### src/rtl/conv_pkg.sv
// Shared constants, memory-select codes and pool FSM state type for the
// convolution/pooling engines.
package conv_pkg;

    localparam int DATA_WIDTH  = 20;
    localparam int ADDR_WIDTH  = 12;
    localparam int IMAGE_WIDTH = 64;

    localparam logic [2:0] CSEL_NONE = 3'b000;
    localparam logic [2:0] CSEL_L0   = 3'b001;
    localparam logic [2:0] CSEL_L1   = 3'b011;

    typedef enum logic [2:0] {
        POOL_IDLE,
        POOL_RD,
        POOL_WAIT,
        POOL_WR,
        POOL_DONE
    } pool_state_e;

endpackage

### src/rtl/maxpool_l1_if.sv
// Control and layer-memory bus of the layer-1 max-pool engine.
interface maxpool_l1_if #(
    parameter int DATA_WIDTH = conv_pkg::DATA_WIDTH,
    parameter int ADDR_WIDTH = conv_pkg::ADDR_WIDTH
);

    logic                  start;
    logic                  busy;
    logic                  done;
    logic                  crd;
    logic [ADDR_WIDTH-1:0] caddr_rd;
    logic [DATA_WIDTH-1:0] cdata_rd;
    logic                  cwr;
    logic [ADDR_WIDTH-1:0] caddr_wr;
    logic [DATA_WIDTH-1:0] cdata_wr;
    logic [2:0]            csel;

    modport master (
        input  start, cdata_rd,
        output busy, done, crd, caddr_rd, cwr, caddr_wr, cdata_wr, csel
    );

    modport slave (
        output start, cdata_rd,
        input  busy, done, crd, caddr_rd, cwr, caddr_wr, cdata_wr, csel
    );

endinterface

### src/rtl/maxpool_addr_gen.sv
// Window/sample counters for the 2x2 max-pool: produces layer-0 read and
// layer-1 write addresses plus last-sample and last-window flags.
module maxpool_addr_gen #(
    parameter int ADDR_WIDTH = 12,
    parameter int IN_WIDTH   = 64
) (
    input  logic                  clk,
    input  logic                  reset,
    input  logic                  clr,
    input  logic                  k_inc,
    input  logic                  advance,
    output logic [ADDR_WIDTH-1:0] caddr_rd,
    output logic [ADDR_WIDTH-1:0] caddr_wr,
    output logic                  last_k,
    output logic                  last_win
);

    localparam int OUT_WIDTH = IN_WIDTH / 2;
    localparam int CW        = $clog2(OUT_WIDTH);
    localparam logic [CW-1:0]         LAST_IDX = CW'(OUT_WIDTH - 1);
    localparam logic [ADDR_WIDTH-1:0] IN_W_A   = ADDR_WIDTH'(IN_WIDTH);
    localparam logic [ADDR_WIDTH-1:0] OUT_W_A  = ADDR_WIDTH'(OUT_WIDTH);

    logic [CW-1:0] orow_q, orow_d;
    logic [CW-1:0] ocol_q, ocol_d;
    logic [1:0]    k_q, k_d;
    logic [CW:0]   row, col;

    always_comb begin
        orow_d = orow_q;
        ocol_d = ocol_q;
        k_d    = k_q;
        if (clr) begin
            orow_d = '0;
            ocol_d = '0;
            k_d    = '0;
        end else begin
            if (k_inc) begin
                k_d = k_q + 2'd1;
            end
            if (advance) begin
                k_d = '0;
                if (ocol_q == LAST_IDX) begin
                    ocol_d = '0;
                    orow_d = (orow_q == LAST_IDX) ? '0 : orow_q + 1'b1;
                end else begin
                    ocol_d = ocol_q + 1'b1;
                end
            end
        end
    end

    always_ff @(posedge clk) begin
        if (reset) begin
            orow_q <= '0;
            ocol_q <= '0;
            k_q    <= '0;
        end else begin
            orow_q <= orow_d;
            ocol_q <= ocol_d;
            k_q    <= k_d;
        end
    end

    // k[1] selects the lower row of the window, k[0] the right column
    assign row      = {orow_q, k_q[1]};
    assign col      = {ocol_q, k_q[0]};
    assign caddr_rd = ADDR_WIDTH'(row) * IN_W_A + ADDR_WIDTH'(col);
    assign caddr_wr = ADDR_WIDTH'(orow_q) * OUT_W_A + ADDR_WIDTH'(ocol_q);
    assign last_k   = (k_q == 2'd3);
    assign last_win = (orow_q == LAST_IDX) && (ocol_q == LAST_IDX);

endmodule

### src/rtl/maxpool_l1.sv
// Layer-1 2x2 max-pool engine: reads the layer-0 image, keeps a signed
// running max per window and writes the pooled image to layer-1 memory.
module maxpool_l1 #(
    parameter int DATA_WIDTH = conv_pkg::DATA_WIDTH,
    parameter int ADDR_WIDTH = conv_pkg::ADDR_WIDTH,
    parameter int IN_WIDTH   = conv_pkg::IMAGE_WIDTH
) (
    input  logic          clk,
    input  logic          reset,
    maxpool_l1_if.master  bus
);

    import conv_pkg::*;

    pool_state_e           state_q, state_d;
    logic [DATA_WIDTH-1:0] max_q, max_d;
    logic [DATA_WIDTH-1:0] cdata_wr_q, cdata_wr_d;
    logic [ADDR_WIDTH-1:0] caddr_wr_q, caddr_wr_d;
    logic [ADDR_WIDTH-1:0] addr_wr;
    logic                  clr, k_inc, advance;
    logic                  last_k, last_win;
    logic                  greater;

    maxpool_addr_gen #(
        .ADDR_WIDTH (ADDR_WIDTH),
        .IN_WIDTH   (IN_WIDTH)
    ) u_addr_gen (
        .clk      (clk),
        .reset    (reset),
        .clr      (clr),
        .k_inc    (k_inc),
        .advance  (advance),
        .caddr_rd (bus.caddr_rd),
        .caddr_wr (addr_wr),
        .last_k   (last_k),
        .last_win (last_win)
    );

    assign greater = $signed(bus.cdata_rd) > $signed(max_q);

    // Read data lags the address by one cycle: in RD the sample for k-1 is
    // on cdata_rd, and the k=3 sample arrives during WAIT.
    always_comb begin
        state_d    = state_q;
        max_d      = max_q;
        cdata_wr_d = cdata_wr_q;
        caddr_wr_d = caddr_wr_q;
        clr        = 1'b0;
        k_inc      = 1'b0;
        advance    = 1'b0;
        unique case (state_q)
            POOL_IDLE: begin
                if (bus.start) begin
                    clr     = 1'b1;
                    state_d = POOL_RD;
                end
            end
            POOL_RD: begin
                k_inc = 1'b1;
                if (bus.caddr_rd[0] && !last_k && !bus.caddr_rd[IN_WIDTH > 1 ? $clog2(IN_WIDTH) : 0]) begin
                    max_d = bus.cdata_rd;
                end else if (!(bus.caddr_rd[0] == 1'b0 && !last_k && !bus.caddr_rd[$clog2(IN_WIDTH)]) && greater) begin
                    max_d = bus.cdata_rd;
                end
                if (last_k) begin
                    state_d = POOL_WAIT;
                end
            end
            POOL_WAIT: begin
                cdata_wr_d = greater ? bus.cdata_rd : max_q;
                caddr_wr_d = addr_wr;
                state_d    = POOL_WR;
            end
            POOL_WR: begin
                if (last_win) begin
                    state_d = POOL_DONE;
                end else begin
                    advance = 1'b1;
                    state_d = POOL_RD;
                end
            end
            POOL_DONE: begin
                state_d = POOL_IDLE;
            end
            default: begin
                state_d = POOL_IDLE;
            end
        endcase
    end

    always_ff @(posedge clk) begin
        if (reset) begin
            state_q    <= POOL_IDLE;
            max_q      <= '0;
            cdata_wr_q <= '0;
            caddr_wr_q <= '0;
        end else begin
            state_q    <= state_d;
            max_q      <= max_d;
            cdata_wr_q <= cdata_wr_d;
            caddr_wr_q <= caddr_wr_d;
        end
    end

    assign bus.busy     = (state_q != POOL_IDLE);
    assign bus.done     = (state_q == POOL_DONE);
    assign bus.crd      = (state_q == POOL_RD);
    assign bus.cwr      = (state_q == POOL_WR);
    assign bus.caddr_wr = caddr_wr_q;
    assign bus.cdata_wr = cdata_wr_q;
    assign bus.csel     = (state_q == POOL_RD) ? CSEL_L0 :
                          (state_q == POOL_WR) ? CSEL_L1 : CSEL_NONE;

endmodule

### src/flat_wrapper.sv
// flat-port wrapper written by rule: the top's interface ports become plain ports
module maxpool_l1_flat import conv_pkg::*;
#(
    parameter int DATA_WIDTH = conv_pkg::DATA_WIDTH,
    parameter int ADDR_WIDTH = conv_pkg::ADDR_WIDTH,
    parameter int IN_WIDTH   = conv_pkg::IMAGE_WIDTH
)
  (clk, reset, bus_start, bus_cdata_rd, bus_busy, bus_done, bus_crd, bus_caddr_rd, bus_cwr, bus_caddr_wr, bus_cdata_wr, bus_csel);
  maxpool_l1_if #(.DATA_WIDTH(DATA_WIDTH), .ADDR_WIDTH(ADDR_WIDTH)) bus_i ();
  input  logic clk;
  input  logic reset;
  input wire logic [$bits(bus_i.start)-1:0] bus_start;
  input wire logic [$bits(bus_i.cdata_rd)-1:0] bus_cdata_rd;
  output wire logic [$bits(bus_i.busy)-1:0] bus_busy;
  output wire logic [$bits(bus_i.done)-1:0] bus_done;
  output wire logic [$bits(bus_i.crd)-1:0] bus_crd;
  output wire logic [$bits(bus_i.caddr_rd)-1:0] bus_caddr_rd;
  output wire logic [$bits(bus_i.cwr)-1:0] bus_cwr;
  output wire logic [$bits(bus_i.caddr_wr)-1:0] bus_caddr_wr;
  output wire logic [$bits(bus_i.cdata_wr)-1:0] bus_cdata_wr;
  output wire logic [$bits(bus_i.csel)-1:0] bus_csel;
  assign bus_i.start = bus_start;
  assign bus_i.cdata_rd = bus_cdata_rd;
  assign bus_busy = bus_i.busy;
  assign bus_done = bus_i.done;
  assign bus_crd = bus_i.crd;
  assign bus_caddr_rd = bus_i.caddr_rd;
  assign bus_cwr = bus_i.cwr;
  assign bus_caddr_wr = bus_i.caddr_wr;
  assign bus_cdata_wr = bus_i.cdata_wr;
  assign bus_csel = bus_i.csel;
  maxpool_l1 #(.DATA_WIDTH(DATA_WIDTH), .ADDR_WIDTH(ADDR_WIDTH), .IN_WIDTH(IN_WIDTH)) u_core (.clk(clk), .reset(reset), .bus(bus_i));
endmodule
### config.mk
export PLATFORM = asap7
export DESIGN_NAME = maxpool_l1_flat
export DESIGN_NICKNAME = d
export VERILOG_FILES = /design/src/rtl/conv_pkg.sv /design/src/rtl/maxpool_l1_if.sv /design/src/rtl/maxpool_addr_gen.sv /design/src/rtl/maxpool_l1.sv /design/src/flat_wrapper.sv
export SDC_FILE = /design/constraint.sdc
export NUM_CORES = 1
export LEC_CHECK = 0
export ABC_AREA = 1
export BUFFER_PORTS_ARGS = -buffer_cell BUFx2_ASAP7_75t_R
export CAP_MARGIN = 10
export CORE_MARGIN = 2
export CORE_UTILIZATION = 40
export CORNER = BC
export CTS_CLUSTER_DIAMETER = 30
export DETAILED_ROUTE_END_ITERATION = 16
export GPL_TIMING_DRIVEN = 0
export MAX_ROUTING_LAYER = M5
export PLACE_DENSITY_LB_ADDON = 0.1
export RECOVER_POWER = 50
export SYNTH_ARGS = -nofsm -noshare
export SYNTH_HDL_FRONTEND = slang
export SYNTH_HIERARCHICAL = 1
export SYNTH_MINIMUM_KEEP_SIZE = 0
export SYNTH_SLANG_ARGS = --single-unit
### constraint.sdc
# times in ps, capacitances in fF
create_clock -name clk -period 240 [get_ports clk]
set_input_delay 24 -clock clk [delete_from_list [all_inputs] [get_ports clk]]
set_output_delay 24 -clock clk [all_outputs]
set_load 1 [all_outputs]
### asap7_excerpts/config.mk
# From asap7/config.mk (excerpt)
# A value set with ?= is a default, which the design's own settings replace.
export DONT_USE_CELLS          = *x1p*_ASAP7* *xp*_ASAP7*
export DONT_USE_CELLS          += SDF* ICG*
export PLACE_DENSITY ?= 0.60
export MIN_ROUTING_LAYER       ?= M2
export MIN_CLK_ROUTING_LAYER   ?= M4
export MAX_ROUTING_LAYER       ?= M7
### asap7_excerpts/tech.lef
# From asap7/lef/asap7_tech_1x_201209.lef (excerpt)
LAYER M2
  TYPE ROUTING ;
  DIRECTION HORIZONTAL ;
  WIDTH 0.018 ;
  PITCH 0.045 0.036 ;
END M2
LAYER M3
  TYPE ROUTING ;
  DIRECTION VERTICAL ;
  PITCH 0.036 ;
  WIDTH 0.018 ;
END M3
LAYER M4
  TYPE ROUTING ;
  DIRECTION HORIZONTAL ;
  PITCH 0.048 ;
  WIDTH 0.024 ;
END M4
LAYER M5
  TYPE ROUTING ;
  DIRECTION VERTICAL ;
  PITCH 0.048 ;
  WIDTH 0.024 ;
END M5
LAYER M6
  TYPE ROUTING ;
  DIRECTION HORIZONTAL ;
  PITCH 0.064 ;
  WIDTH 0.032 ;
END M6
LAYER M7
  TYPE ROUTING ;
  DIRECTION VERTICAL ;
  PITCH 0.064 ;
  WIDTH 0.032 ;
  TYPE ROUTING ;
  DIRECTION VERTICAL ;
END M7
# From asap7/lef/asap7sc7p5t_28_R_1x_220121a.lef (excerpt)
SITE asap7sc7p5t
  CLASS CORE ;
  SIZE 0.054 BY 0.270 ;
END asap7sc7p5t
### asap7_excerpts/setRC.tcl
# From asap7/setRC.tcl (excerpt)
# kohm/um and fF/um, for estimates until the routed wires are extracted.
set_layer_rc -layer M2 -resistance 4.62311E-02 -capacitance 1.84542E-01
set_layer_rc -layer M3 -resistance 3.63251E-02 -capacitance 1.53955E-01
set_layer_rc -layer M4 -resistance 2.03083E-02 -capacitance 1.89434E-01
set_layer_rc -layer M5 -resistance 1.93005E-02 -capacitance 1.71593E-01
set_layer_rc -layer M6 -resistance 1.18619E-02 -capacitance 1.76146E-01
set_layer_rc -layer M7 -resistance 1.25311E-02 -capacitance 1.47030E-01
set_wire_rc -signal -resistance 3.23151E-02 -capacitance 1.73323E-01
set_wire_rc -clock -resistance 5.13971E-02 -capacitance 1.44549E-01
### asap7_excerpts/cells.lib
/* An excerpt, not the whole library; the values are those that the flow read. Cells: for some kinds
   of gate, the type with the most instances after synthesis (run 1). Some cells of the worst setup
   path after synthesis (run 1) are included. Some of that path's arcs have their delay table, in
   full. The other tables are samples, cut to their first index points. Units and nominal
   conditions, the same in each file, are given once. Everything else is left out. */
/* asap7/lib/NLDM/asap7sc7p5t_AO_RVT_FF_nldm_211120.lib.gz */
library (asap7sc7p5t_AO_RVT_FF_nldm_211120) {
  delay_model : table_lookup;
  capacitive_load_unit (1,ff);
  leakage_power_unit : "1pW";
  time_unit : "1ps";
  voltage_unit : "1V";
  input_threshold_pct_fall : 50;
  input_threshold_pct_rise : 50;
  nom_temperature : 0;
  nom_voltage : 0.77;
  output_threshold_pct_fall : 50;
  output_threshold_pct_rise : 50;
  slew_lower_threshold_pct_fall : 10;
  slew_lower_threshold_pct_rise : 10;
  slew_upper_threshold_pct_fall : 90;
  slew_upper_threshold_pct_rise : 90;
  operating_conditions (PVT_0P77V_0C) {
    process : 1;
    temperature : 0;
    voltage : 0.77;
  }
  lu_table_template (delay_template_7x7_x1) {
    variable_1 : input_net_transition;
    variable_2 : total_output_net_capacitance;
  }
  power_lut_template (power_template_7x7_x1) {
    variable_1 : input_transition_time;
    variable_2 : total_output_net_capacitance;
  }
  cell (AOI21x1_ASAP7_75t_R) {
    area : 0.11664;
    leakage_power () {
      value : 80.7926;
    }
    pin (Y) {
      direction : output;
      function : "(!A1 * !B) + (!A2 * !B)";
      timing () {
        related_pin : "A2";
        timing_sense : negative_unate;
        timing_type : combinational;
        cell_rise (delay_template_7x7_x1) {
          index_1 ("5, 10, 20, 40, 80, 160, 320");
          index_2 ("0.36, 0.72, 1.44, 2.88, 5.76, 11.52, 23.04");
          values ( \
            "6.61904, 7.57595, 9.43794, 13.1391, 20.4504, 35.0378, 64.2007", \
            "7.76555, 8.77546, 10.6628, 14.3608, 21.6687, 36.3202, 65.4578", \
            "9.39493, 10.5845, 12.7651, 16.7629, 24.143, 38.7732, 67.8957", \
            "11.7534, 13.1869, 15.8286, 20.4805, 28.7235, 43.594, 72.5818", \
            "15.2158, 17.0023, 20.3459, 26.1667, 36.0269, 52.7429, 82.5106", \
            "20.6427, 22.9044, 27.1395, 34.3163, 46.5634, 66.3428, 100.886", \
            "29.273, 32.1719, 37.6842, 47.0505, 62.379, 87.3435, 128.041" \
          );
        }
      }
      internal_power () {
        related_pin : "B";
        when : "(!A1 * !A2)";
        rise_power (power_template_7x7_x1) {
          index_1 ("5, 10");
          index_2 ("0.36, 0.72");
          values ( \
            "0.3248, 0.329582", \
            "0.319334, 0.321987" \
          );
        }
      }
    }
    pin (A1) {
      direction : input;
      capacitance : 1.23979;
    }
    pin (A2) {
      direction : input;
      capacitance : 1.08977;
    }
    pin (B) {
      direction : input;
      capacitance : 1.24162;
    }
  }
}
/* asap7/lib/NLDM/asap7sc7p5t_INVBUF_RVT_FF_nldm_220122.lib.gz */
library (asap7sc7p5t_INVBUF_RVT_FF_nldm_211120) {
  lu_table_template (delay_template_7x7_x1) {
    variable_1 : input_net_transition;
    variable_2 : total_output_net_capacitance;
  }
  cell (BUFx3_ASAP7_75t_R) {
    area : 0.08748;
    pin (Y) {
      direction : output;
      function : "A";
      timing () {
        related_pin : "A";
        timing_sense : positive_unate;
        timing_type : combinational;
        cell_fall (delay_template_7x7_x1) {
          index_1 ("5, 10, 20, 40, 80, 160, 320");
          index_2 ("1.44, 2.88, 5.76, 11.52, 23.04, 46.08, 92.16");
          values ( \
            "12.1753, 13.7857, 16.5021, 21.2998, 30.376, 48.2728, 83.9723", \
            "13.7892, 15.4008, 18.1104, 22.91, 31.9999, 49.9048, 85.5989", \
            "16.8735, 18.4813, 21.196, 26.0084, 35.091, 52.977, 88.6855", \
            "21.4569, 23.1935, 26.0286, 30.9357, 40.0614, 57.9568, 93.6266", \
            "27.9178, 29.7985, 32.795, 37.8172, 47.0131, 64.9496, 100.498", \
            "36.7644, 38.8452, 42.1467, 47.4446, 56.6964, 74.5096, 110.114", \
            "49.6091, 51.953, 55.6697, 61.3955, 71.0156, 88.8578, 124.479" \
          );
        }
      }
    }
    pin (A) {
      direction : input;
      capacitance : 0.693513;
    }
  }
  cell (INVx1_ASAP7_75t_R) {
    area : 0.04374;
    leakage_power () {
      value : 32.6162;
    }
    pin (Y) {
      direction : output;
      function : "!A";
    }
    pin (A) {
      direction : input;
      capacitance : 0.683716;
    }
  }
}
/* asap7/lib/NLDM/asap7sc7p5t_OA_RVT_FF_nldm_211120.lib.gz */
library (asap7sc7p5t_OA_RVT_FF_nldm_211120) {
  cell (OAI21x1_ASAP7_75t_R) {
    area : 0.11664;
    leakage_power () {
      value : 91.5746;
    }
    pin (Y) {
      direction : output;
      function : "(!A1 * !A2) + (!B)";
    }
    pin (A1) {
      direction : input;
      capacitance : 1.23921;
    }
    pin (A2) {
      direction : input;
      capacitance : 1.07892;
    }
    pin (B) {
      direction : input;
      capacitance : 1.37889;
    }
  }
}
/* asap7/lib/NLDM/asap7sc7p5t_SIMPLE_RVT_FF_nldm_211120.lib.gz */
library (asap7sc7p5t_SIMPLE_RVT_FF_nldm_250407) {
  lu_table_template (delay_template_7x7) {
    variable_1 : input_net_transition;
    variable_2 : total_output_net_capacitance;
  }
  cell (NAND2x1_ASAP7_75t_R) {
    area : 0.08748;
    cell_leakage_power : 73.0228;
    leakage_power () {
      value : 73.0228;
    }
    pin (Y) {
      direction : output;
      function : "(!A) + (!B)";
    }
    pin (A) {
      direction : input;
      capacitance : 1.07898;
    }
    pin (B) {
      direction : input;
      capacitance : 1.08055;
    }
  }
  cell (NOR2x1_ASAP7_75t_R) {
    area : 0.08748;
    pin (Y) {
      direction : output;
      function : "(!A * !B)";
      timing () {
        related_pin : "A";
        timing_sense : negative_unate;
        timing_type : combinational;
        cell_fall (delay_template_7x7) {
          index_1 ("5, 10, 20, 40, 80, 160, 320");
          index_2 ("0.72, 1.44, 2.88, 5.76, 11.52, 23.04, 46.08");
          values ( \
            "6.96654, 8.75091, 12.1944, 18.948, 32.341, 59.0431, 112.399", \
            "8.47459, 10.2766, 13.7406, 20.5226, 33.9263, 60.629, 113.963", \
            "10.7685, 13.0528, 16.8839, 23.7075, 37.1277, 63.8568, 117.242", \
            "13.8616, 16.8677, 21.8466, 29.9675, 43.6113, 70.3589, 123.718", \
            "18.0619, 21.9238, 28.4973, 39.1519, 55.9191, 83.3349, 136.721", \
            "23.8376, 28.8276, 37.3514, 51.4132, 73.4674, 107.691, 162.808", \
            "31.9482, 38.4618, 49.5851, 67.7862, 96.8577, 141.957, 211.3" \
          );
        }
      }
    }
    pin (A) {
      direction : input;
      capacitance : 1.08944;
    }
    pin (B) {
      direction : input;
      capacitance : 1.10419;
    }
  }
}
/* asap7/lib/NLDM/asap7sc7p5t_SEQ_RVT_FF_nldm_220123.lib */
library (asap7sc7p5t_SEQ_RVT_FF_nldm_220123) {
  power_lut_template (passive_power_template_7x1) {
    variable_1 : input_transition_time;
  }
  cell (DFFHQNx1_ASAP7_75t_R) {
    area : 0.2916;
    leakage_power () {
      value : 150.698;
    }
    pin (QN) {
      direction : output;
      function : "IQN";
    }
    pin (CLK) {
      direction : input;
      capacitance : 0.52201;
      internal_power () {
        when : "(!D * !QN)";
        fall_power (passive_power_template_7x1) {
          index_1 ("5, 10, 20");
          values ( \
            "0.729938, 0.724046, 0.718802" \
          );
        }
      }
    }
    pin (D) {
      direction : input;
      capacitance : 0.62135;
    }
    ff (IQN,IQNN) {
      clocked_on : "CLK";
      next_state : "!D";
    }
  }
}
**Word level (Yosys, flattened, before mapping)**

Index checks and enable logic that the tools add are counted.

- Register bits after elaboration: 67
- Bits of input ports: 23
- Output and inout port bits: 51
- Word-level logic and storage cells: 56

- $add $sub $neg: 5
- $lt $le $gt $ge: 1
- Equal/unequal tests: 9
- Muxes and demuxes: 16
- Bitwise operators: 1
- Reductions and logical operators: 17

Operator list:

| cell | number |
|---|---|
| 20-bit 2-to-1 mux | 3 |
| 20-bit greater-than comparator | 1 |
| 12-bit by 6-bit adder with 12-bit output | 1 |
| 3-bit 2-to-1 mux | 4 |
| 3-bit one-hot mux with 4 select lines | 1 |
| 10-bit by 5-bit adder with 11-bit output | 1 |
| 5-bit by 1-bit adder with 5-bit output (second input constant) | 2 |
| 5-bit equality test (second input constant) | 2 |
| 5-bit 2-to-1 mux | 2 |
| 3-bit by 2-bit equality test with 1-bit output (second input constant) | 2 |
| 1-bit logical AND | 6 |
| 2-bit AND reduction | 3 |
| 1-bit 2-to-1 mux | 5 |
| 3-bit by 1-bit equality test with 1-bit output (second input constant) | 1 |
| 3-bit equality test (second input constant) | 1 |
| 1-bit zero test | 3 |
| 3-bit zero test | 1 |
| 3-bit nonzero test | 1 |
| 3-bit OR reduction | 1 |
| 2-bit by 1-bit adder with 2-bit output (second input constant) | 1 |
| 2-bit equality test (second input constant) | 1 |
| 2-bit 2-to-1 mux | 1 |
| 2-bit by 1-bit != test with 1-bit output (second input constant) | 1 |
| 2-bit != test (second input constant) | 1 |
| 3 further kinds | 3 |

**Logic depth before layout (Yosys ltp)**

Gate-level depths: netlist (run 1).

- Depth after elaboration: 8
- Mapped depth: 13
- Mapped depth without buffers: 11

**Cells and area by module**

Netlist (run 1), hierarchy kept.

By module, submodules not included:

| module | times used | cells an instance | area each (µm²) | sequential area each (µm²) |
|---|---|---|---|---|
| maxpool_l1 | 1 | 488 | 59.209 | 16.038 |
| maxpool_addr_gen | 1 | 97 | 11.416 | 3.499 |

**Least setup slack after synthesis (run 1)**

OpenSTA, ideal clock, no wires.

- Kind: reg-to-reg
- Start: register u_core.max_q[7]
- End: register u_core.cdata_wr_q[9], in the netlist u_core/bus.cdata_wr[9]
- Setup time: 13.9 ps
- Data arrival time: 222.0 ps
- Data required time: 226.1 ps
- Slack: 4.2 ps
- Stages on the path, launching flop included: 13
- Buffers on the path: 2
- Clock period less this slack: 235.8 ps
- Cell sequence: DFFHQNx1 > XOR2x2 > NAND2x1 > NOR2x1 > NAND2x2 > INVx2 > NAND3x1 > AOI21x1 > BUFx3 > BUFx6f > AOI21x1 > OAI21x1 > AOI21x1

- Cells in the longest elaborated chain, start to end: 2

RTL lines:

| item | line | RTL |
|---|---|---|
| from (decl) | maxpool_l1.sv:16 | `logic [DATA_WIDTH-1:0] max_q, max_d;` |
| from (signal assigned) | maxpool_l1.sv:99 | `max_q <= max_d;` |
| 20-bit greater-than comparator | maxpool_l1.sv:39 | `assign greater = $signed(bus.cdata_rd) > $signed(max_q);` |
| 20-bit 2-to-1 mux | maxpool_l1.sv:70 | `cdata_wr_d = greater ? bus.cdata_rd : max_q;` |
| to (signal assigned) | maxpool_l1.sv:100 | `cdata_wr_q <= cdata_wr_d;` |
| to (decl) | maxpool_l1.sv:17 | `logic [DATA_WIDTH-1:0] cdata_wr_q, cdata_wr_d;` |

No other way between the ends.
A chain may end at the register's enable or synchronous reset.

**Final worst setup path (run 1)**

- Start: register u_core.max_q[15]
- End: register u_core.cdata_wr_q[3], in the netlist u_core/bus.cdata_wr[3]

The elaborated chain is that of the path after synthesis.

**Cells and area after synthesis (run 1), for the excerpt's cell types**

Cells by type:

| cell | number | area of all instances (µm²) |
|---|---|---|
| INVx1 | 103 | 4.505 |
| AOI21x1 | 76 | 8.865 |
| DFFHQNx1 | 67 | 19.537 |
| NAND2x1 | 60 | 5.249 |
| OAI21x1 | 56 | 6.532 |
| NOR2x1 | 22 | 1.925 |
| BUFx3 | 6 | 0.525 |
| types not in the excerpt (30) | 195 | 23.488 |
| all cells | 585 | 70.626 |

**Slew, load and delay along the worst setup path after synthesis (run 1)**

OpenSTA, ideal clock, no wires.

- Kind: reg-to-reg
- Clock arrival at the launching flip-flop: 0.0 ps

Arcs:

| cell | timing arc | edge in and out | slew at the input (ps) | fanout | output load (fF) | arc delay (ps) | arrival at the output (ps) |
|---|---|---|---|---|---|---|---|
| DFFHQNx1 | CLK -> QN | rise -> rise | 0.0 | 5 | 5.19 | 48.3 | 48.3 |
| XOR2x2 | B -> Y | rise -> fall | 38.8 | 2 | 1.60 | 26.3 | 74.6 |
| NAND2x1 | A -> Y | fall -> rise | 9.5 | 2 | 2.29 | 13.6 | 88.1 |
| NOR2x1 | A -> Y | rise -> fall | 19.0 | 1 | 2.04 | 14.4 | 102.5 |
| NAND2x2 | A -> Y | fall -> rise | 16.7 | 2 | 2.62 | 13.2 | 115.7 |
| INVx2 | A -> Y | rise -> fall | 15.0 | 3 | 2.54 | 8.2 | 123.9 |
| NAND3x1 | B -> Y | fall -> rise | 9.8 | 1 | 1.22 | 12.2 | 136.1 |
| AOI21x1 | A1 -> Y | rise -> fall | 17.8 | 2 | 1.78 | 11.9 | 148.0 |
| BUFx3 | A -> Y | fall -> fall | 15.1 | 10 | 11.13 | 24.2 | 172.2 |
| BUFx6f | A -> Y | fall -> fall | 21.4 | 10 | 10.90 | 20.8 | 193.0 |
| AOI21x1 | A2 -> Y | fall -> rise | 13.0 | 1 | 1.24 | 10.7 | 203.7 |
| OAI21x1 | A1 -> Y | rise -> fall | 20.2 | 1 | 1.09 | 8.6 | 212.3 |
| AOI21x1 | A2 -> Y | fall -> rise | 16.7 | 1 | 0.62 | 9.7 | 222.0 |

- Data arrival time: 222.0 ps
- Data required time: 226.1 ps
- Slack: 4.2 ps

==> results of run 1 <==
## through the flow
step	std cells	power [mW]	util, %	hold slack, ps
after global placement	752	0.827	45.8	46.0
after global routing	799	1.33	49.3	0.296
final	799	1.29	49.3	2.58
after CTS	791	1.29	48.6	0.336
after floorplan	586	0.759	-	30.6
after detailed placement	752	0.830	45.8	46.7
## what timing repair did
action	CTS	global route
hold endpoints to repair	13	0
resized for setup	11	13
setup buffers	10	7
pin swaps	1	7
cloned	0	1
hold buffers	13	0
endpoints found under the setup margin	30	37
## worst paths after layout
kind / start / endpoint / slack (ps) / depth (start not counted)
setup reg to reg: u_core/max_q[15] / u_core/bus.cdata_wr[3] / 7 / 12
setup / recovery: u_core/max_q[15] / u_core/bus.cdata_wr[3] / 7 / 12
hold / removal: bus_cdata_rd[8] / u_core/max_q[8] / 3 / 3
hold reg to reg: u_core/bus.cdata_wr[2] / u_core/bus.cdata_wr[2] / 49 / 3
## layer usage
layer	up-vias	part of all wire [%]
M7	-	0
M6	0	0
M5	0	4.0
M4	57	7.4
M3	171	46
M2	2703	42
M1	2056	-
## registers in the layout (all words and copies together) (netlist names)
signal	cells
u_core/max_q	20
u_core/u_addr_gen/ocol_q	5
u_core/u_addr_gen/orow_q	5
u_core/state_q	3
u_core/u_addr_gen/k_q	2
u_core/bus.caddr_wr	12
u_core/bus.cdata_wr	20
## where the power goes
part,leakage [nW],switching (mW),internal (mW)
combinational,42.3,0.199,0.150
sequential,11.4,0.0155,0.465
clock,2.41,0.173,0.289
total,56.2,0.388,0.904
## cells in the final DEF (no fill, tap or decap), drive strengths merged, types with 6 or more instances in the layout
| cell type | synthesis | layout |
|---|---|---|
| NOR2 | 29 | 29 |
| AND3 | 14 | 14 |
| INV | 111 | 113 |
| XNOR2 | 6 | 6 |
| AND2 | 10 | 10 |
| OA21 | 27 | 27 |
| XOR2 | 13 | 13 |
| BUF | 48 | 163 |
| NOR3 | 21 | 21 |
| NAND3 | 23 | 23 |
| OAI21 | 56 | 56 |
| AOI21 | 76 | 76 |
| NAND2 | 65 | 65 |
| DFFHQN | 67 | 67 |
## worst reg2reg max path: cells and delay by family (launching register included)
kind	cells	stage delay, ps
AO/OA/AOI/OAI	5	57
AND/OR/NAND/NOR	3	54
flip-flops	1	39
XOR/XNOR	1	19
buffers and inverters	3	52
## layout make-up
cell class | instances | area, um2 | area share [%]
clock inverter | 2 | 0.175 | 0.207
clock buffer | 14 | 2.49 | 2.95
timing repair buffer | 101 | 7.77 | 9.20
multi-input combinational | 357 | 41.7 | 49.3
inverter | 111 | 4.99 | 5.90
buffer | 48 | 4.84 | 5.73
tie | 3 | 0.131 | 0.155
tap | 96 | 2.80 | 3.31
sequential | 67 | 19.7 | 23.3
## logic make-up (layout without fill, tap and decap cells)
logic type                 after synthesis  in the layout  synth area share, %
other                                    2              3                0.124
DFF                                     67             67                 27.7
and+or+nand+nor                        167            167                 26.8
xor gates and xnor gates                19             19                 4.36
adders and majority gates                1              1                0.186
buffers and inverters                  159            276                 13.4
AOI/OAI and AO/OA                      170            170                 27.5
==> Implementation_results.wiki, run 1 <==
{| class="wikitable"
! Metric !! Value
|-
| Dominant cell type by count on the critical path || AOI21x1_ASAP7_75t_R
|-
| Clk sink count || 67
|-
| Number of detailed-routing iterations run before antenna repair || 4
|-
| Via count || ~5k
|-
| Status || finished, final reports clean
|-
| Port-buffer cells || 70
|-
| Number of synthesized register bits || between 60 and 70
|-
| Area of the die || between 200 and 300 um2
|-
| Static power due to leakage || around 56 nW
|-
| Period Utilization, post-route || 97.2%
|-
| Cell chain of the critical path || BUFx6f -> XOR2x1 -> NAND2x1 -> NOR2x1 -> AND2x4 -> AOI21x1 -> AOI21x1 -> BUFx6f -> BUFx4f -> AOI21x1 -> OAI21x1 -> AOI21x1
|-
| Final instance area || approximately 85 um2
|-
| Inserted Clock Buffers || 9
|-
| Horizontal extent of the die || roughly 17 um
|-
| Boundary pin count || between 70 and 80
|-
| Area growth, synth to finish || 19.7%
|-
| M3 Track Usage GR || between 10% and 20%
|-
| Share of the synthesized area in the top cell type || between 20% and 30%
|-
| FP Rows || 48
|-
| Maximum capacitance violations || 0
|-
| Worst-case vdd ir drop || 4180 uV
|-
| Post-route setup slack || about 6.7 ps
|-
| Initial cell density of the core || 41.2%
|-
| Maximum operating frequency || approximately 4300 MHz
|-
| Number of nets in the layout || 721
|-
| Number of global-route vias before repair || 4,833
|-
| H-tree depth || 3
|-
| Post-synth ARST share || 0%
|-
| Die span in y || about 17 um
|-
| Vias per Instance || about 6.2
|-
| Endpoint arrival time on the critical path || between 200 and 300 ps
|-
| Clock Tree Root || BUFx4_ASAP7_75t_R
|-
| Max Slew Vio Count || 0
|-
| Count of yosys warnings during synthesis || 34
|-
| Main area contributors after synthesis || DFFHQNx1_ASAP7_75t_R, AOI21x1_ASAP7_75t_R, OAI21x1_ASAP7_75t_R
|-
| WS Path Type || reg -> reg
|-
| M2 usage in global routing || between 10 and 15%
|-
| Cell with the biggest individual delay on the critical path || DFFHQNx1_ASAP7_75t_R
|-
| Top-count cell post-synth || INVx1_ASAP7_75t_R
|-
| DRT iter0 DRCs || between 70 and 80
|-
| Distinct cell type count after synthesis || 37
|-
| Wire per inst || around 1.9 um
|-
| Post-Route Skew || 3.80 ps
|-
| Number of buffers between clock root and the deepest sink || 2
|-
| Most crowded layer after global routing || M2
|-
| Synth area leader || DFFHQNx1_ASAP7_75t_R
|-
| FILL cells || slightly above 900
|-
| Data required time of the critical path || 275 ps
|-
| Headroom to the max-slew limit || 81.9%
|-
| Instance count of the mapped netlist || around 590
|-
| Routed length on M2 || 644 um
|-
| Overall routing resource usage || under 10%
|-
| Critical path's top delay family || compound AO/OA/AOI/OAI gates
|-
| Final hold viol count || 0
|-
| M4 usage || ~2.4%
|-
| HPWL Detailed || about 1200 um
|-
| Gr ovfl total || 0
|-
| Hold Crit Class || in -> reg
|-
| Maximum number of pins on one net before global-route repair || 13
|-
| TritonCTS clock tree || built
|-
| Most used flip-flop cell after synthesis || DFFHQNx1_ASAP7_75t_R
|-
| Cell Area, Placed || between 70 and 80 um2
|-
| Antenna cells || 0
|-
| Type of element capturing the critical path || flip-flop
|-
| Routed wl M3 || 699 um
|-
| Total M4 wirelength after detailed routing || about 110 um
|-
| Placeable Area || around 170 um2
|-
| Final setup fails || 0
|-
| Layout cell share with drive strength beyond 1 || around 36%
|-
| Portion of the post-synthesis area used by sequential elements || 27.7%
|-
| Setup WS pre-CTS || -11.0 ps
|-
| Average cell area after synthesis || around 0.12 um2
|-
| Final period demand of the worst path || about 230 ps
|-
| First-pass GRT wire length || roughly 2400 um
|-
| Routability Congestion || 0.587
|-
| Delay of the slowest cell on the worst path || between 30 and 40 ps
|-
| Maximum net fanout on the critical path || 7
|-
| RSZ-0062 raised after global routing || yes
|-
| Launching element type of the critical path || flip-flop
|-
| CP bufs+invs || 3
|-
| Clock slew at reported path FFs || about 18 ps
|-
| Total Negative Setup Slacks || 0 ps
|-
| Transition time at the pin with the least slew margin || approximately 58 ps
|-
| Total power divided by cell area || 15,300 nW/um2
|-
| Total DRC errors in the routed layout || 0
|-
| Most frequent cells after synthesis || INVx1_ASAP7_75t_R, AOI21x1_ASAP7_75t_R, DFFHQNx1_ASAP7_75t_R, NAND2x1_ASAP7_75t_R, OAI21x1_ASAP7_75t_R
|-
| Count of nets left with antenna violations after detail routing || 0
|-
| Post-synthesis cell area || roughly 70 um2
|-
| Clock latency at the later pin of the worst-skew pair || around 49 ps
|-
| Routed WL || roughly 1500 um
|}
Note: power is estimated with default switching activity, not from simulation.
==> run 2, diff against run 1 <==
SYNTH_HIERARCHICAL = not set   (was 1)
SYNTH_MINIMUM_KEEP_SIZE = not set   (was 0)
==> run 2 against run 1 <==
Compared with the run above: worst setup slack worse by 5.8 ps; final cell count down 3.3%; utilization up 1.2 points; sequential share of layout area up 0.82 points; register-to-register slack worse by 6 ps; global-route usage down 0.36 points; flip-flop and latch count down 2.
==> Implementation_results.wiki, run 2 <==
{| class="wikitable"
! Metric !! Value
|-
| Clk sink count || 65 (was 67)
|-
| WS Path Type || reg -> reg (unchanged)
|-
| Period Utilization, post-route || 99.6% (was 97.2%)
|-
| Overall routing resource usage || 7.69% (was 8.05%)
|-
| Antenna cells || 0 (unchanged)
|-
| Initial cell density of the core || 41.4% (was 41.2%)
|-
| Total power divided by cell area || 12,500 nW/um2 (was 15,300 nW/um2)
|-
| Routability Congestion || 0.598 (was 0.587)
|-
| Post-synthesis cell area || 64.9 um2 (was 70.6 um2)
|-
| RSZ-0062 raised after global routing || yes (unchanged)
|-
| Main area contributors after synthesis || DFFHQNx1_ASAP7_75t_R, AOI21x1_ASAP7_75t_R, NAND2x1_ASAP7_75t_R (was DFFHQNx1_ASAP7_75t_R, AOI21x1_ASAP7_75t_R, OAI21x1_ASAP7_75t_R)
|-
| Average cell area after synthesis || 0.118 um2 (was 0.121 um2)
|-
| Layout cell share with drive strength beyond 1 || 36.4% (was 36.3%)
|-
| Count of yosys warnings during synthesis || 1 (was 34)
|-
| Most used flip-flop cell after synthesis || DFFHQNx1_ASAP7_75t_R (unchanged)
|-
| Maximum capacitance violations || 0 (unchanged)
|-
| Port-buffer cells || 64 (was 70)
|-
| Number of non-filler instances in the completed layout || 773 (was 799)
|-
| Number of buffers between clock root and the deepest sink || 2 (unchanged)
|-
| Share of the synthesized area in the top cell type || 29.2% (was 27.7%)
|-
| Gr ovfl total || 0 (unchanged)
|-
| First-pass GRT wire length || 2160 um (was 2380 um)
|-
| Area growth, synth to finish || 22.0% (was 19.7%)
|-
| Maximum net fanout on the critical path || 6 (was 7)
|-
| Clock slew at reported path FFs || 20 ps (was 18 ps)
|-
| Static power due to leakage || 54.5 nW (was 56.2 nW)
|-
| Distinct cell type count after synthesis || 28 (was 37)
|-
| Cells after DPL || 708 (was 752)
|-
| Final setup fails || 0 (unchanged)
|-
| Fin util || 50.5% (was 49.3%)
|-
| Most frequent cells after synthesis || INVx1_ASAP7_75t_R, NAND2x1_ASAP7_75t_R, AOI21x1_ASAP7_75t_R, DFFHQNx1_ASAP7_75t_R, OAI21x1_ASAP7_75t_R (was INVx1_ASAP7_75t_R, AOI21x1_ASAP7_75t_R, DFFHQNx1_ASAP7_75t_R, NAND2x1_ASAP7_75t_R, OAI21x1_ASAP7_75t_R)
|-
| Leading cell types in the layout, fill and taps excluded || INVx1_ASAP7_75t_R, BUFx2_ASAP7_75t_R, NAND2x1_ASAP7_75t_R (was BUFx2_ASAP7_75t_R, INVx1_ASAP7_75t_R, AOI21x1_ASAP7_75t_R)
|-
| Clock Tree Root || BUFx4_ASAP7_75t_R (unchanged)
|-
| Endpoint arrival time on the critical path || 276 ps (was 269 ps)
|-
| Hold Crit Class || in -> reg (unchanged)
|-
| Count of nets left with antenna violations after detail routing || 0 (unchanged)
|-
| HPWL Detailed || 1050 um (was 1160 um)
|-
| Vias per Instance || 5.95 (was 6.24)
|-
| Headroom to the max-slew limit || 82.9% (was 81.9%)
|-
| Worst-case vdd ir drop || 3080 uV (was 4180 uV)
|-
| Top-count cell post-synth || INVx1_ASAP7_75t_R (unchanged)
|-
| Type of element capturing the critical path || flip-flop (unchanged)
|-
| DRT iter0 DRCs || 67 (was 78)
|-
| Horizontal extent of the die || 16.7 um (was 17.3 um)
|-
| FILL cells || 876 (was 931)
|-
| H-tree depth || 3 (unchanged)
|-
| Number of nets in the layout || 699 (was 721)
|-
| Total DRC errors in the routed layout || 0 (unchanged)
|-
| Portion of the post-synthesis area used by sequential elements || 29.2% (was 27.7%)
|-
| Inserted Clock Buffers || 9 (unchanged)
|-
| FP Rows || 46 (was 48)
|-
| Final period demand of the worst path || 239 ps (was 233 ps)
|-
| Final instance area || 79.2 um2 (was 84.5 um2)
|-
| Number of synthesized register bits || 65 (was 67)
|-
| Synth area leader || DFFHQNx1_ASAP7_75t_R (unchanged)
|-
| Data required time of the critical path || 277 ps (was 275 ps)
|-
| Max Slew Vio Count || 0 (unchanged)
|-
| Maximum number of pins on one net before global-route repair || 15 (was 13)
|-
| Number of global-route vias before repair || 4,507 (was 4,833)
|-
| Setup WS pre-CTS || -11.0 ps (about the same)
|-
| Cell Area, Placed || 72.4 um2 (was 78.6 um2)
|-
| Total Negative Setup Slacks || 0 ps (unchanged)
|-
| Area of the die || 280 um2 (was 299 um2)
|-
| Wire per inst || 1.77 um (was 1.90 um)
|-
| Final hold viol count || 0 (unchanged)
|-
| Post-Route Skew || 3.68 ps (was 3.80 ps)
|-
| Placeable Area || 157 um2 (was 171 um2)
|-
| Maximum operating frequency || 4180 MHz (was 4290 MHz)
|-
| Launching element type of the critical path || flip-flop (unchanged)
|-
| Post-route setup slack || 0.908 ps (was 6.70 ps)
|-
| Boundary pin count || 74 (unchanged)
|-
| Clock latency at the later pin of the worst-skew pair || 49 ps (about the same)
|-
| TritonCTS clock tree || built (unchanged)
|-
| Transition time at the pin with the least slew margin || 54.7 ps (was 57.9 ps)
|-
| Number of detailed-routing iterations run before antenna repair || 3 (was 4)
|-
| Instance count of the mapped netlist || 550 (was 585)
|-
| Post-synth ARST share || 0% (unchanged)
|-
| Status || finished, final reports clean (unchanged)
|-
| Die span in y || 16.7 um (was 17.3 um)
|-
| Via count || 4,596 (was 4,987)
|-
| Routed WL || 1370 um (was 1520 um)
|}
==> run 2: cell count changes after synthesis, sizes merged, moves of 3 or more <==
cell,previous run,this run
AOI21,76,73
NAND3,23,19
NAND2,65,98
NOR3,21,3
AND2,10,4
AND3,14,11
OAI21,56,36
INV,111,105
BUF,48,41
==> run 2: through the flow <==
stage                     power, mW  hold WS [ps]
final                         0.993          3.18
after global routing           1.03          1.08
after CTS                     0.993          2.36
after detailed placement      0.675          41.7
after global placement        0.673          41.2
after floorplan               0.632          28.8
==> run 2: layout make-up <==
class	instances	area, um2	area share (%)
clock inverters	7	0.991	1.25
flip-flops and latches	65	19.1	24.1
plain buffers	40	4.27	5.39
inverters	105	4.59	5.80
repair buffers	114	9.10	11.5
clock buffers	9	0.919	1.16
well taps	92	2.68	3.39
multi-input cells	338	37.5	47.3
tie cells	3	0.131	0.166
==> run 2: cell families (layout without fill, tap and decap cells) <==
logic type | after synthesis | after routing | share of synthesized area [%]
xor+xnor | 23 | 23 | 5.68
fa+ha+maj | 1 | 1 | 0.202
simple gates | 166 | 166 | 25.7
other cells | 1 | 3 | 0.0674
compound gates | 148 | 148 | 25.8
flops | 65 | 65 | 29.2
buf+inv | 146 | 275 | 13.4
==> run 2: timing repair <==
| item | 4_1_cts | 5_1_grt |
|---|---|---|
| hold endpoints to repair | 20 | 0 |
| pin swaps | 6 | 35 |
| hold buffers | 20 | 0 |
| setup buffers | 15 | 13 |
| endpoints found under the setup margin | 32 | 38 |
| gates resized for setup | 8 | 20 |
| cloned | 0 | 3 |
==> run 2: layer usage <==
metal / vias up / global-route usage (%) / routed length [um]
M1: 1952 / - / -
M2: 2438 / 12.1 / 531
M3: 159 / 11.6 / 656
M4: 47 / 2.89 / 125
M5: 0 / 2.22 / 55
M6: 0 / - / 0
M7: - / - / 0
==> run 2: worst paths after layout <==
kind | startpoint | endpoint | slack (ps) | cells past startpoint
worst max-delay path | u_core.max_q[17] | u_core.bus.cdata_wr[8] | 0.9 | 14
worst max register to register | u_core.max_q[17] | u_core.bus.cdata_wr[8] | 0.9 | 14
worst min-delay path | bus_cdata_rd[15] | u_core.max_q[15] | 3 | 4
worst min register to register | u_core.u_addr_gen.ocol_q[1] | u_core.u_addr_gen.ocol_q[1] | 42 | 1
==> run 2: critical path, cell delays in order (launching register included) <==
cell	delay, ps
DFFHQNx1_ASAP7_75t_R	40
BUFx6f_ASAP7_75t_R	17
NOR2x2_ASAP7_75t_R	9
NOR2x1_ASAP7_75t_R	9
NAND2x1_ASAP7_75t_R	14
NOR2x2_ASAP7_75t_R	12
NAND2x2_ASAP7_75t_R	14
NOR2x2_ASAP7_75t_R	11
AOI21x1_ASAP7_75t_R	16
OAI21x1_ASAP7_75t_R	17
BUFx6f_ASAP7_75t_R	21
BUFx6f_ASAP7_75t_R	15
AOI21x1_ASAP7_75t_R	9
NAND2x1_ASAP7_75t_R	11
AOI21x1_ASAP7_75t_R	9
==> run 2: power breakdown <==
group          switching, mW  internal, mW  total, mW
logic                  0.133         0.109      0.243
registers            0.00842         0.429      0.437
clock network          0.197         0.116      0.314
==> run 3, diff against run 2 <==
ABC_CLOCK_PERIOD_IN_PS = 240   (was not set)
CORE_MARGIN = 3   (was 2)
==> run 3 against run 2 <==
Compared with the run above: the flow now finishes with violations (setup timing); clock-buffer cell count increased by 5; via count decreased by 1.1%; final cell count decreased by 1.0%; critical endpoint is now u_core.bus.cdata_wr[1].
==> Implementation_results.wiki, run 3 (same netlist as run 2, synthesis figures left out) <==
{| class="wikitable"
! Metric !! Value
|-
| NetSw || 0.304 mW (was 0.339 mW)
|-
| Clock slew at reported path FFs || 17 ps (was 20 ps)
|-
| Cell with the biggest individual delay on the critical path || DFFHQNx1_ASAP7_75t_R (unchanged)
|-
| Area growth, synth to finish || 21.1% (was 22.0%)
|-
| Final hold viol count || 0 (unchanged)
|-
| Violations in the final reports || setup timing
|-
| Area of the die || 351 um2 (was 280 um2)
|-
| Total Negative Setup Slacks || -15.5 ps (was 0 ps)
|-
| Post-route setup slack || -2.79 ps (was 0.908 ps)
|-
| Overall routing resource usage || 6.55% (was 7.69%)
|-
| Type of element capturing the critical path || flip-flop (unchanged)
|-
| Layout cell share with drive strength beyond 1 || 35.7% (was 36.4%)
|-
| Wire per inst || 1.86 um (was 1.77 um)
|-
| Gr ovfl total || 0 (unchanged)
|-
| Count of nets left with antenna violations after detail routing || 0 (unchanged)
|-
| FILL cells || 903 (was 876)
|-
| Status || complete, but fails checks (was finished, final reports clean)
|-
| Cell chain of the critical path || BUFx6f -> XOR2x2 -> NAND2x2 -> NOR2x2 -> NAND2x2 -> NOR2x2 -> AOI21x1 -> OAI21x1 -> BUFx6f -> BUFx6f -> AOI21x1 -> NAND2x1 -> AOI21x1 (was BUFx6f -> NOR2x2 -> NOR2x1 -> NAND2x1 -> NOR2x2 -> NAND2x2 -> NOR2x2 -> AOI21x1 -> OAI21x1 -> BUFx6f -> BUFx6f -> AOI21x1 -> NAND2x1 -> AOI21x1)
|-
| Hold-critical path endpoint || u_core.max_q[10] (was u_core.max_q[15])
|-
| WS Path Type || reg -> reg (unchanged)
|-
| Antenna cells || 0 (unchanged)
|-
| Worst R2R End || u_core.bus.cdata_wr[1] (was u_core.bus.cdata_wr[8])
|-
| Vias per Instance || 5.94 (was 5.95)
|-
| Routability Congestion || 0.565 (was 0.598)
|-
| Worst-case vdd ir drop || 3620 uV (was 3080 uV)
|-
| Number of buffers between clock root and the deepest sink || 2 (unchanged)
|-
| Number of non-filler instances in the completed layout || 765 (was 773)
|-
| H-tree depth || 3 (unchanged)
|-
| Delay of the slowest cell on the worst path || 40 ps (about the same)
|-
| Cells after DPL || 708 (unchanged)
|-
| Post-Route Skew || 2.99 ps (was 3.68 ps)
|-
| Die span in y || 18.7 um (was 16.7 um)
|-
| Data required time of the critical path || 275 ps (was 277 ps)
|-
| Static power due to leakage || 53.7 nW (was 54.5 nW)
|-
| HPWL Detailed || 1110 um (was 1050 um)
|-
| Maximum net fanout on the critical path || 6 (unchanged)
|-
| RSZ-0062 raised after global routing || yes (unchanged)
|-
| Placeable Area || 158 um2 (was 157 um2)
|-
| Inserted Clock Buffers || 9 (unchanged)
|-
| Leading cell types in the layout, fill and taps excluded || INVx1_ASAP7_75t_R, BUFx2_ASAP7_75t_R, NAND2x1_ASAP7_75t_R (unchanged)
|-
| Routed WL || 1430 um (was 1370 um)
|-
| Sequential cell area || 19.1 um2 (about the same)
|-
| FP Rows || 46 (unchanged)
|-
| Clk sink count || 65 (unchanged)
|-
| DRT iter0 DRCs || 28 (was 67)
|-
| Via count || 4,545 (was 4,596)
|-
| Port-buffer cells || 64 (unchanged)
|-
| Part of the power in registers || 41.0% (was 44.0%)
|-
| Register-to-register path setup slack || -3 ps (was 0.9 ps)
|-
| Clock latency at the later pin of the worst-skew pair || 47 ps (was 49 ps)
|-
| Maximum capacitance violations || 0 (unchanged)
|-
| Endpoint arrival time on the critical path || 278 ps (was 276 ps)
|-
| Number of detailed-routing iterations run before antenna repair || 3 (unchanged)
|-
| Hold Crit Class || in -> reg (unchanged)
|-
| Number of nets in the layout || 691 (was 699)
|-
| Proportion of total power due to net switching || 28.4% (was 34.1%)
|-
| Multi-input gate area in the final layout || 37.5 um2 (about the same)
|-
| Headroom to the max-slew limit || 83.1% (was 82.9%)
|-
| Horizontal extent of the die || 18.7 um (was 16.7 um)
|-
| Initial cell density of the core || 41.2% (was 41.4%)
|-
| Period Utilization, post-route || 101% (was 99.6%)
|-
| Final period demand of the worst path || 243 ps (was 239 ps)
|-
| Total power divided by cell area || 13,600 nW/um2 (was 12,500 nW/um2)
|-
| Max Slew Vio Count || 0 (unchanged)
|-
| Maximum number of pins on one net before global-route repair || 12 (was 15)
|-
| Final setup fails || 12 (was 0)
|-
| Clock Tree Root || BUFx4_ASAP7_75t_R (unchanged)
|-
| Total DRC errors in the routed layout || 0 (unchanged)
|-
| Maximum operating frequency || 4120 MHz (was 4180 MHz)
|-
| Boundary pin count || 74 (unchanged)
|-
| Setup WS pre-CTS || -10.7 ps (was -11.0 ps)
|-
| First-pass GRT wire length || 2230 um (was 2160 um)
|-
| Share of power burned in the clock network || 36.6% (was 31.6%)
|-
| Worst R2R Start || u_core.max_q[11] (was u_core.max_q[17])
|-
| Launching element type of the critical path || flip-flop (unchanged)
|-
| Cell Int Power || 0.766 mW (was 0.654 mW)
|-
| TritonCTS clock tree || built (unchanged)
|-
| Number of global-route vias before repair || 4,409 (was 4,507)
|-
| Transition time at the pin with the least slew margin || 54.1 ps (was 54.7 ps)
|-
| Beginning of the worst hold path || bus_cdata_rd[10] (was bus_cdata_rd[15])
|-
| Part of the power in combinational logic || 22.4% (was 24.4%)
|-
| Depth of the most critical reg-to-reg path || 13 (was 14)
|-
| Hold Path Cell Cnt || 3 (was 4)
|}
## run 3: power groups by stage
stage          clock network [mW]  registers (mW)  logic, mW
2_1_floorplan                   0           0.453      0.178
3_3_place_gp                    0           0.454      0.219
3_5_place_dp                    0           0.454      0.221
4_1_cts                     0.397           0.439      0.237
5_1_grt                     0.410           0.439      0.253
6_report                    0.392           0.439      0.240
## run 3: repair_timing
action	CTS	global route
hold buffers	17	0
pin swaps	8	36
setup endpoints to repair	29	38
hold endpoints to repair	17	0
setup buffers	15	8
resized for setup	10	12
cloned	0	2
## run 3: metal layers
metal  track usage, %  share of wire, %  wire length (um)  vias up
M4               2.90                11               151       45
M1                  -                 -                 -     1936
M5               1.59               3.3                47        0
M2               10.7                41               581     2415
M3               9.42                45               645      149
M7                  -                 0                 0        -
M6                  -                 0                 0        0
## run 3: how the worst max path moves through the flow
| stage | start | to | slack (ps) | depth (start not counted) |
|---|---|---|---|---|
| CTS | u_core.max_q[11] | u_core.bus.cdata_wr[17] | -0.1 | 13 |
| detailed placement | u_core.max_q[10] | u_core.bus.cdata_wr[17] | -11 | 12 |
| finish | u_core.max_q[11] | u_core.bus.cdata_wr[1] | -3 | 13 |
| global route | u_core.max_q[16] | u_core.bus.cdata_wr[6] | -10 | 14 |
| floorplan | u_core.max_q[14] | u_core.bus.cdata_wr[10] | 6 | 12 |
| global placement | u_core.max_q[10] | u_core.bus.cdata_wr[17] | -6 | 12 |
## run 3: critical path: cells and delay by family (launching register included)
family,cells,cell delay (ps)
buffers and inverters,3,52
flip-flops,1,40
AO/OA/AOI/OAI,4,54
XOR/XNOR,1,21
AND/OR/NAND/NOR,5,60
## run 3: per-stage QoR
step / util [%] / cell area, um2 / hold slack, ps / total power [mW]
3_5_place_dp: 45.9 / 72.4 / 42.6 / 0.676
3_3_place_gp: 45.9 / 72.4 / 41.6 / 0.674
6_report: 49.9 / 78.6 / 2.45 / 1.07
5_1_grt: 49.9 / 78.6 / 0.579 / 1.10
2_1_floorplan: - / 65.0 / 28.8 / 0.632
4_1_cts: 49.2 / 77.5 / 0.466 / 1.07
## run 3: area by class of cell
cell class              instances  share of cell area [%]
clock inverters                 2                   0.185
clock buffers                  14                    2.67
flip-flops and latches         65                    24.2
plain buffers                  40                    5.28
repair buffers                106                    10.5
multi-input cells             338                    47.7
inverters                     105                    5.84
tie cells                       3                   0.167
well taps                      92                    3.41
